$ cat src/rtl/switch_arbiter_rr_pkg.sv
// Shared types and helpers for the round-robin switch arbiter: state encoding,
// destination decode and the rotating-priority pick.
package switch_arb_pkg;

    localparam int MAX_PORTS = 16;
    localparam int MAX_SEL_W = 4;
    localparam int DEF_PORTS = 4;
    localparam int DEF_SEL_W = $clog2(DEF_PORTS);

    typedef logic [DEF_SEL_W-1:0] port_idx_t;

    typedef enum logic {
        IDLE   = 1'b0,
        LOCKED = 1'b1
    } arb_state_e;

    typedef struct packed {
        logic                 found;
        logic [MAX_SEL_W-1:0] idx;
    } rr_pick_t;

    // Keeps only the lowest set bit; a zero mask stays zero.
    function automatic logic [MAX_PORTS-1:0] onehot_lowest(input logic [MAX_PORTS-1:0] v);
        return v & (~v + MAX_PORTS'(1));
    endfunction

    // First requester at or after ptr, wrapping modulo n. Scanning from the
    // far end lets the nearest requester overwrite the result last.
    function automatic rr_pick_t rr_pick(input logic [MAX_PORTS-1:0] req,
                                         input logic [MAX_SEL_W-1:0] ptr,
                                         input int n);
        rr_pick_t res;
        int       idx;
        res = '0;
        for (int k = MAX_PORTS - 1; k >= 0; k--) begin
            if (k < n) begin
                idx = int'(ptr) + k;
                if (idx >= n) idx = idx - n;
                if (req[idx[MAX_SEL_W-1:0]]) begin
                    res.found = 1'b1;
                    res.idx   = idx[MAX_SEL_W-1:0];
                end
            end
        end
        return res;
    endfunction

endpackage

$ cat src/rtl/switch_arbiter_rr_out_arbiter.sv
// Per-output packet-locking round-robin arbiter: owner register, rotating
// pointer and optional stuck-lock timeout.
module rr_out_arbiter
    import switch_arb_pkg::*;
#(
    parameter int NUM_PORTS    = 4,
    parameter int SEL_W        = $clog2(NUM_PORTS),
    parameter int LOCK_TIMEOUT = 0,
    parameter int TO_CNT_W     = 16
) (
    input  logic                 clk,
    input  logic                 rst_n,
    input  logic [NUM_PORTS-1:0] req,
    input  logic [NUM_PORTS-1:0] in_valid,
    input  logic [NUM_PORTS-1:0] in_last,
    input  logic                 out_ready,
    output logic                 locked,
    output logic [SEL_W-1:0]     owner,
    output logic                 timeout_pulse
);

    localparam bit                  TO_EN   = (LOCK_TIMEOUT > 0);
    localparam logic [TO_CNT_W-1:0] TO_LAST = TO_EN ? TO_CNT_W'(LOCK_TIMEOUT - 1) : '0;

    arb_state_e           state_q, state_d;
    logic [SEL_W-1:0]     owner_q, owner_d;
    logic [SEL_W-1:0]     ptr_q, ptr_d, ptr_adv;
    logic [TO_CNT_W-1:0]  cnt_q, cnt_d;
    logic                 accept, eop, to_hit;
    logic [NUM_PORTS-1:0] req_rel;
    rr_pick_t             pick_idle, pick_rel;
    logic                 unused_pick_bits;

    // Upper index bits are always zero when NUM_PORTS < 16.
    assign unused_pick_bits = ^{pick_idle.idx, pick_rel.idx};

    always_comb begin
        accept  = (state_q == LOCKED) && in_valid[owner_q] && out_ready;
        eop     = accept && in_last[owner_q];
        to_hit  = TO_EN && (state_q == LOCKED) && !accept && (cnt_q == TO_LAST);
        ptr_adv = (int'(owner_q) == NUM_PORTS - 1) ? '0 : owner_q + 1'b1;

        // The owner's last flit is consumed this cycle, so it is not a pending request.
        req_rel = req;
        if (eop) req_rel[owner_q] = 1'b0;

        pick_idle = rr_pick(MAX_PORTS'(req), MAX_SEL_W'(ptr_q), NUM_PORTS);
        pick_rel  = rr_pick(MAX_PORTS'(req_rel), MAX_SEL_W'(ptr_adv), NUM_PORTS);

        state_d       = state_q;
        owner_d       = owner_q;
        ptr_d         = ptr_q;
        cnt_d         = cnt_q;
        timeout_pulse = 1'b0;

        case (state_q)
            IDLE: begin
                if (pick_idle.found) begin
                    state_d = LOCKED;
                    owner_d = SEL_W'(pick_idle.idx);
                    cnt_d   = '0;
                end
            end
            LOCKED: begin
                if (accept) cnt_d = '0;
                else if (TO_EN) cnt_d = cnt_q + 1'b1;

                // Release and rearbitrate in the same cycle so back-to-back packets see no bubble.
                if (eop || to_hit) begin
                    ptr_d         = ptr_adv;
                    cnt_d         = '0;
                    timeout_pulse = to_hit;
                    if (pick_rel.found) owner_d = SEL_W'(pick_rel.idx);
                    else state_d = IDLE;
                end
            end
            default: state_d = IDLE;
        endcase
    end

    always_ff @(posedge clk) begin
        if (!rst_n) begin
            state_q <= IDLE;
            owner_q <= '0;
            ptr_q   <= '0;
            cnt_q   <= '0;
        end else begin
            state_q <= state_d;
            owner_q <= owner_d;
            ptr_q   <= ptr_d;
            cnt_q   <= cnt_d;
        end
    end

    assign locked = (state_q == LOCKED);
    assign owner  = owner_q;

endmodule

$ cat src/rtl/switch_arbiter_rr.sv
// N x N switch arbiter: decodes one-hot destinations into per-output requests,
// runs one locking round-robin arbiter per output and folds grants back to inputs.
module switch_arbiter_rr
    import switch_arb_pkg::*;
#(
    parameter int NUM_PORTS    = 4,
    parameter int SEL_W        = $clog2(NUM_PORTS),
    parameter int LOCK_TIMEOUT = 0,
    parameter int TO_CNT_W     = 16
) (
    input  logic                                 clk,
    input  logic                                 rst_n,
    input  logic [NUM_PORTS-1:0]                 in_valid,
    input  logic [NUM_PORTS-1:0][NUM_PORTS-1:0]  in_dst,
    input  logic [NUM_PORTS-1:0]                 in_last,
    input  logic [NUM_PORTS-1:0]                 out_ready,
    output logic [NUM_PORTS-1:0]                 in_ready,
    output logic [NUM_PORTS-1:0]                 grant_bus,
    output logic [NUM_PORTS-1:0][SEL_W-1:0]      mux_select,
    output logic [NUM_PORTS-1:0]                 out_active,
    output logic                                 dst_err,
    output logic [NUM_PORTS-1:0]                 timeout_pulse
);

    logic [NUM_PORTS-1:0][NUM_PORTS-1:0] dst_sel;
    logic [NUM_PORTS-1:0][NUM_PORTS-1:0] req;
    logic [NUM_PORTS-1:0]                dst_multi;

    // req[j][i]: input i wants output j; only the lowest destination bit counts.
    always_comb begin
        dst_sel   = '0;
        req       = '0;
        dst_multi = '0;
        for (int i = 0; i < NUM_PORTS; i++) begin
            dst_sel[i]   = NUM_PORTS'(onehot_lowest(MAX_PORTS'(in_dst[i])));
            dst_multi[i] = in_valid[i] && (in_dst[i] != dst_sel[i]);
            for (int j = 0; j < NUM_PORTS; j++) begin
                req[j][i] = in_valid[i] & dst_sel[i][j];
            end
        end
    end

    for (genvar j = 0; j < NUM_PORTS; j++) begin : g_out
        rr_out_arbiter #(
            .NUM_PORTS   (NUM_PORTS),
            .SEL_W       (SEL_W),
            .LOCK_TIMEOUT(LOCK_TIMEOUT),
            .TO_CNT_W    (TO_CNT_W)
        ) u_arb (
            .clk          (clk),
            .rst_n        (rst_n),
            .req          (req[j]),
            .in_valid     (in_valid),
            .in_last      (in_last),
            .out_ready    (out_ready[j]),
            .locked       (out_active[j]),
            .owner        (mux_select[j]),
            .timeout_pulse(timeout_pulse[j])
        );
    end

    // An input owns at most one output, so OR-folding yields that output's ready.
    always_comb begin
        grant_bus = '0;
        in_ready  = '0;
        for (int j = 0; j < NUM_PORTS; j++) begin
            if (out_active[j]) begin
                grant_bus[mux_select[j]] = 1'b1;
                in_ready[mux_select[j]]  = in_ready[mux_select[j]] | out_ready[j];
            end
        end
    end

    always_ff @(posedge clk) begin
        if (!rst_n) dst_err <= 1'b0;
        else if (|dst_multi) dst_err <= 1'b1;
    end

endmodule

$ cat config.mk
export PLATFORM = ihp-sg13g2
export DESIGN_NAME = switch_arbiter_rr
export DESIGN_NICKNAME = d
export VERILOG_FILES = /design/src/rtl/switch_arbiter_rr_pkg.sv /design/src/rtl/switch_arbiter_rr_out_arbiter.sv /design/src/rtl/switch_arbiter_rr.sv
export SDC_FILE = /design/constraint.sdc
export NUM_CORES = 1
export LEC_CHECK = 0
export BUFFER_PORTS_ARGS = -buffer_cell sg13g2_buf_2
export CELL_PAD_IN_SITES_DETAIL_PLACEMENT = 0
export CELL_PAD_IN_SITES_GLOBAL_PLACEMENT = 1
export CORE_ASPECT_RATIO = 0.7
export CORE_MARGIN = 22
export CORE_UTILIZATION = 35
export CTS_BUF_LIST = sg13g2_buf_16
export CTS_CLUSTER_DIAMETER = 200
export CTS_CLUSTER_SIZE = 7
export DETAILED_ROUTE_END_ITERATION = 8
export HOLD_SLACK_MARGIN = 0.05
export PLACE_DENSITY_LB_ADDON = 0.1
export SLEW_MARGIN = 10
export SYNTH_ARGS = -nofsm -noshare
export SYNTH_HDL_FRONTEND = slang
export SYNTH_SLANG_ARGS = --single-unit
$ cat constraint.sdc
create_clock -name clk -period 1.6 [get_ports clk]
set_input_delay 0.24 -clock clk [delete_from_list [all_inputs] [get_ports clk]]
set_output_delay 0.24 -clock clk [all_outputs]
set_load 0.01 [all_outputs]
==> impl_metrics.prom <==
# TYPE chip_impl_metric gauge
chip_impl_metric{name="clkLatencyLatePin",unit="ns"} 0.14
chip_impl_metric{name="num-nets-final",unit=""} 596
chip_impl_info{name="critical_path.most_common_cell",value="sg13g2_buf_2"} 1
chip_impl_info{name="largest_delay_share_family_worst_path",value="simple AND/OR/NAND/NOR gates"} 1
chip_impl_metric{name="max_slew.worst_pin.slew",unit="ns"} 0.279
chip_impl_metric{name="placed_area",unit="sq um"} 6140
chip_impl_metric{name="setup_viol",unit=""} 0
chip_impl_metric{name="layout_min_cycle_time",unit="ns"} 1.47
chip_impl_metric{name="drt_wl_total",unit="um"} 16400
chip_impl_metric{name="core.rowCount",unit=""} 27
chip_impl_metric{name="sequential_to_total_area_share_from_yosys_stat",unit=""} 0.181
chip_impl_info{name="buffer_cell_driving_the_clock_tree_root",value="sg13g2_buf_16"} 1
chip_impl_metric{name="via_per_inst",unit=""} 6.58
chip_impl_metric{name="drtAntennaViolNets",unit=""} 0
chip_impl_metric{name="die_area",unit="sq um"} 29500
chip_impl_metric{name="period_share",unit=""} 0.921
chip_impl_metric{name="cp_num_buf_inv",unit=""} 2
chip_impl_metric{name="multi_input_area",unit="sq um"} 3920
chip_impl_metric{name="metal3RoutedLength",unit="um"} 8780
chip_impl_info{name="cts_tree",value="done"} 1
chip_impl_metric{name="yosysUniqueCellTypes",unit=""} 38
chip_impl_metric{name="timing.critical_path.required",unit="ns"} 1.36
chip_impl_metric{name="layout.filler_cells",unit=""} 1072
chip_impl_metric{name="post-route-cell-area",unit="sq um"} 6380
chip_impl_info{name="leading_cell_type_in_the_layout_fill_and_taps_excluded",value="sg13g2_o21ai_1"} 1
chip_impl_metric{name="final_layout_size_suffix_gt1_frac",unit=""} 0.146
chip_impl_metric{name="final-hold-violation-count",unit=""} 0
chip_impl_metric{name="synth.yosys.warnings",unit=""} 1
chip_impl_metric{name="totalNegativeSetupSlack",unit="ns"} 0
chip_impl_metric{name="clock.fmax",unit="MHz"} 678
chip_impl_metric{name="chipWidth",unit="um"} 196
chip_impl_metric{name="cts-root-to-sink-buffers",unit=""} 2
chip_impl_metric{name="avgSynthCellArea",unit="sq um"} 11.7
chip_impl_info{name="crit_chain",value="buf_2 -> nor2_1 -> nand2_2 -> and3_1 -> a221oi_1 -> o21ai_1 -> buf_2"} 1
chip_impl_metric{name="metal4_wirelength",unit="um"} 405
chip_impl_metric{name="timing.critical_path.fanout_max",unit=""} 7
chip_impl_metric{name="ir_drop",unit="mV"} 7.07
chip_impl_info{name="slowest_stage",value="sg13g2_dfrbpq_1"} 1
chip_impl_metric{name="clock_tree.htree_level_count",unit=""} 2
chip_impl_metric{name="pins_over_their_fanout_limit",unit=""} 0
chip_impl_metric{name="via_count",unit=""} 3730
chip_impl_metric{name="skew",unit="ns"} 0.000769
chip_impl_info{name="end_kind",value="output port"} 1
chip_impl_metric{name="slew_headroom",unit=""} 0.889
chip_impl_info{name="run_status",value="complete, no violations"} 1
chip_impl_info{name="ys.flop_type",value="sg13g2_dfrbpq_1"} 1
chip_impl_metric{name="first_pass_iters",unit=""} 4
chip_impl_metric{name="die_y",unit="um"} 150
chip_impl_info{name="top_layer",value="Metal4"} 1
chip_impl_metric{name="clock_sink_count",unit=""} 21
chip_impl_metric{name="detailed_place_hpwl",unit="um"} 13600
chip_impl_metric{name="finish.utilization",unit=""} 0.412
chip_impl_metric{name="area_growth_syn_to_layout",unit="%"} 12.6
chip_impl_metric{name="arrival_time_at_the_worst_endpoint",unit="ns"} 1.23
chip_impl_metric{name="numCtsBuffers",unit=""} 5
chip_impl_metric{name="wl_metal2",unit="um"} 7210
chip_impl_metric{name="antenna_cells_inserted",unit=""} 0
chip_impl_metric{name="synthesis.instances",unit=""} 485
chip_impl_metric{name="ff_latch_area",unit="sq um"} 1030
chip_impl_info{name="worst-setup-path-type",value="register to output port"} 1
chip_impl_metric{name="number_of_violations_reported_at_the_end_of_detailed_routing_iteration_0",unit=""} 226
chip_impl_metric{name="grt_antenna_before_repair",unit=""} 0
chip_impl_metric{name="floorplan.tapcells",unit=""} 0
chip_impl_info{name="startpoint_type",value="register"} 1
chip_impl_metric{name="drv_cap",unit=""} 0
chip_impl_metric{name="grt_pass1_vias",unit=""} 3801
chip_impl_metric{name="post-route-drc-count",unit=""} 0
chip_impl_metric{name="drt-wirelength-per-cell",unit="um"} 28.9
chip_impl_metric{name="syn-cell-area",unit="sq um"} 5670
chip_impl_metric{name="power.leakage",unit="nW"} 580
chip_impl_metric{name="global_route_usage_over_all_layers",unit=""} 0.0742
chip_impl_metric{name="placement.io_buffers",unit=""} 50
chip_impl_metric{name="crit_path_max_incr_delay",unit="ns"} 0.23
chip_impl_metric{name="design.portCount",unit=""} 55
chip_impl_metric{name="grt.overflow.total",unit=""} 0
chip_impl_info{name="mostFrequentLayoutCells",value="sg13g2_o21ai_1, sg13g2_buf_2, sg13g2_buf_1"} 1
chip_impl_metric{name="grt_pass1_wl",unit="um"} 25100
chip_impl_metric{name="initial_core_util",unit=""} 0.366
chip_impl_info{name="rsz_0062_raised_after_global_routing",value="no"} 1
chip_impl_metric{name="gpl.final_weighted_congestion",unit=""} 0.517
chip_impl_metric{name="ys_seq_elements",unit=""} 21
chip_impl_info{name="min_path_type",value="input pin to register"} 1
chip_impl_metric{name="drv_slew",unit=""} 0
chip_impl_metric{name="pin_count_of_the_biggest_net_entering_global_routing",unit=""} 9
chip_impl_metric{name="powerDensity",unit="nW/um^2"} 305
chip_impl_metric{name="cts.clk_slew.worst_paths",unit="ns"} 0.02
chip_impl_metric{name="placeable_core_region",unit="sq um"} 15500
==> registers in the layout (all words and copies together) (netlist names) <==
name,count
dst_err,1
g_out.u_arb.locked,4
g_out.u_arb.owner,8
g_out.u_arb.ptr_q,8
==> cells by family (layout without fill, tap and decap cells) <==
| kind of cell | count (synthesis) | after routing | share of synthesized area |
|---|---|---|---|
| AO/OA/AOI/OAI | 132 | 132 | 0.244 |
| multiplexers | 14 | 14 | 0.0624 |
| AND/OR/NAND/NOR | 235 | 235 | 0.382 |
| other | 2 | 25 | 0.00256 |
| buffers and inverters | 80 | 139 | 0.125 |
| XOR/XNOR | 1 | 1 | 0.00256 |
| flip-flops | 21 | 21 | 0.181 |
==> cells in the mapped netlist, drive strengths merged, types with 9 or more instances <==
| master | instances | area (sq um) |
|---|---|---|
| buf | 57 | 581 |
| o21ai | 57 | 517 |
| nor2 | 49 | 363 |
| nand2 | 44 | 348 |
| a21oi | 29 | 274 |
| nand3 | 26 | 236 |
| nor3 | 25 | 249 |
| inv | 23 | 129 |
| a221oi | 21 | 305 |
| dfrbpq | 21 | 1030 |
| nor2b | 18 | 174 |
| a22oi | 17 | 184 |
| nand2b | 15 | 147 |
| and2 | 14 | 127 |
| nand4 | 14 | 152 |
| nand3b | 12 | 152 |
| mux2 | 9 | 163 |
==> power breakdown <==
part	total (mW)	internal (mW)	switching, mW
clock	0.666	0.461	0.204
combinational	0.505	0.201	0.304
sequential	0.776	0.748	0.0278
==> area by class of cell <==
cell class | instances | share of cell area
clock buffers | 5 | 0.0355
clock inverters | 3 | 0.00256
inverters | 23 | 0.0202
multi-input cells | 382 | 0.614
flip-flops and latches | 21 | 0.161
tie cells | 25 | 0.0284
repair buffers | 108 | 0.138
==> final timing paths <==
check                                                           from  slack [ns]  depth (start not counted)                                   end
worst min register to register                  dst_err$_SDFFE_PN0P_        0.34                          2                  dst_err$_SDFFE_PN0P_
worst min-delay path                                    out_ready[1]        0.32                          3  g_out[1].u_arb.ptr_q[0]$_SDFFE_PN0P_
worst max-delay path            g_out[1].u_arb.owner[1]$_SDFFE_PN0P_        0.13                          7                           in_ready[0]
worst max register to register  g_out[3].u_arb.owner[1]$_SDFFE_PN0P_        0.15                          8      g_out[3].u_arb.locked$_SDFF_PN0_
==> stage by stage <==
step / hold WS, ns / setup WS, ns / cells / power (mW)
after floorplan: 0.302 / 0.238 / 508 / 1.13
after global placement: 0.321 / 0.0915 / 559 / 1.28
after detailed placement: 0.338 / 0.0642 / 559 / 1.28
after CTS: 0.304 / 0.0953 / 567 / 1.95
after global routing: 0.322 / 0.0165 / 567 / 2.03
final: 0.325 / 0.126 / 567 / 1.95
==> worst min-delay path: cells and delay by family <==
kind            cells  cell delay, ns
buf+inv             1            0.08
compound gates      1            0.05
simple gates        1            0.04
==> metal layers <==
| layer | global-route usage | vias to the layer above |
|---|---|---|
| Metal2 | 0.156 | 1744 |
| Metal5 | 0 | - |
| Metal1 | - | 1879 |
| Metal4 | 0 | 0 |
| Metal3 | 0.142 | 107 |
==> what timing repair did <==
action,CTS,global route
endpoints found under the hold margin,0,0
resized for setup,0,1
endpoints found under the setup margin,0,1
setup buffers,0,0
hold buffers,0,0
Note: power is estimated with default switching activity, not from simulation.
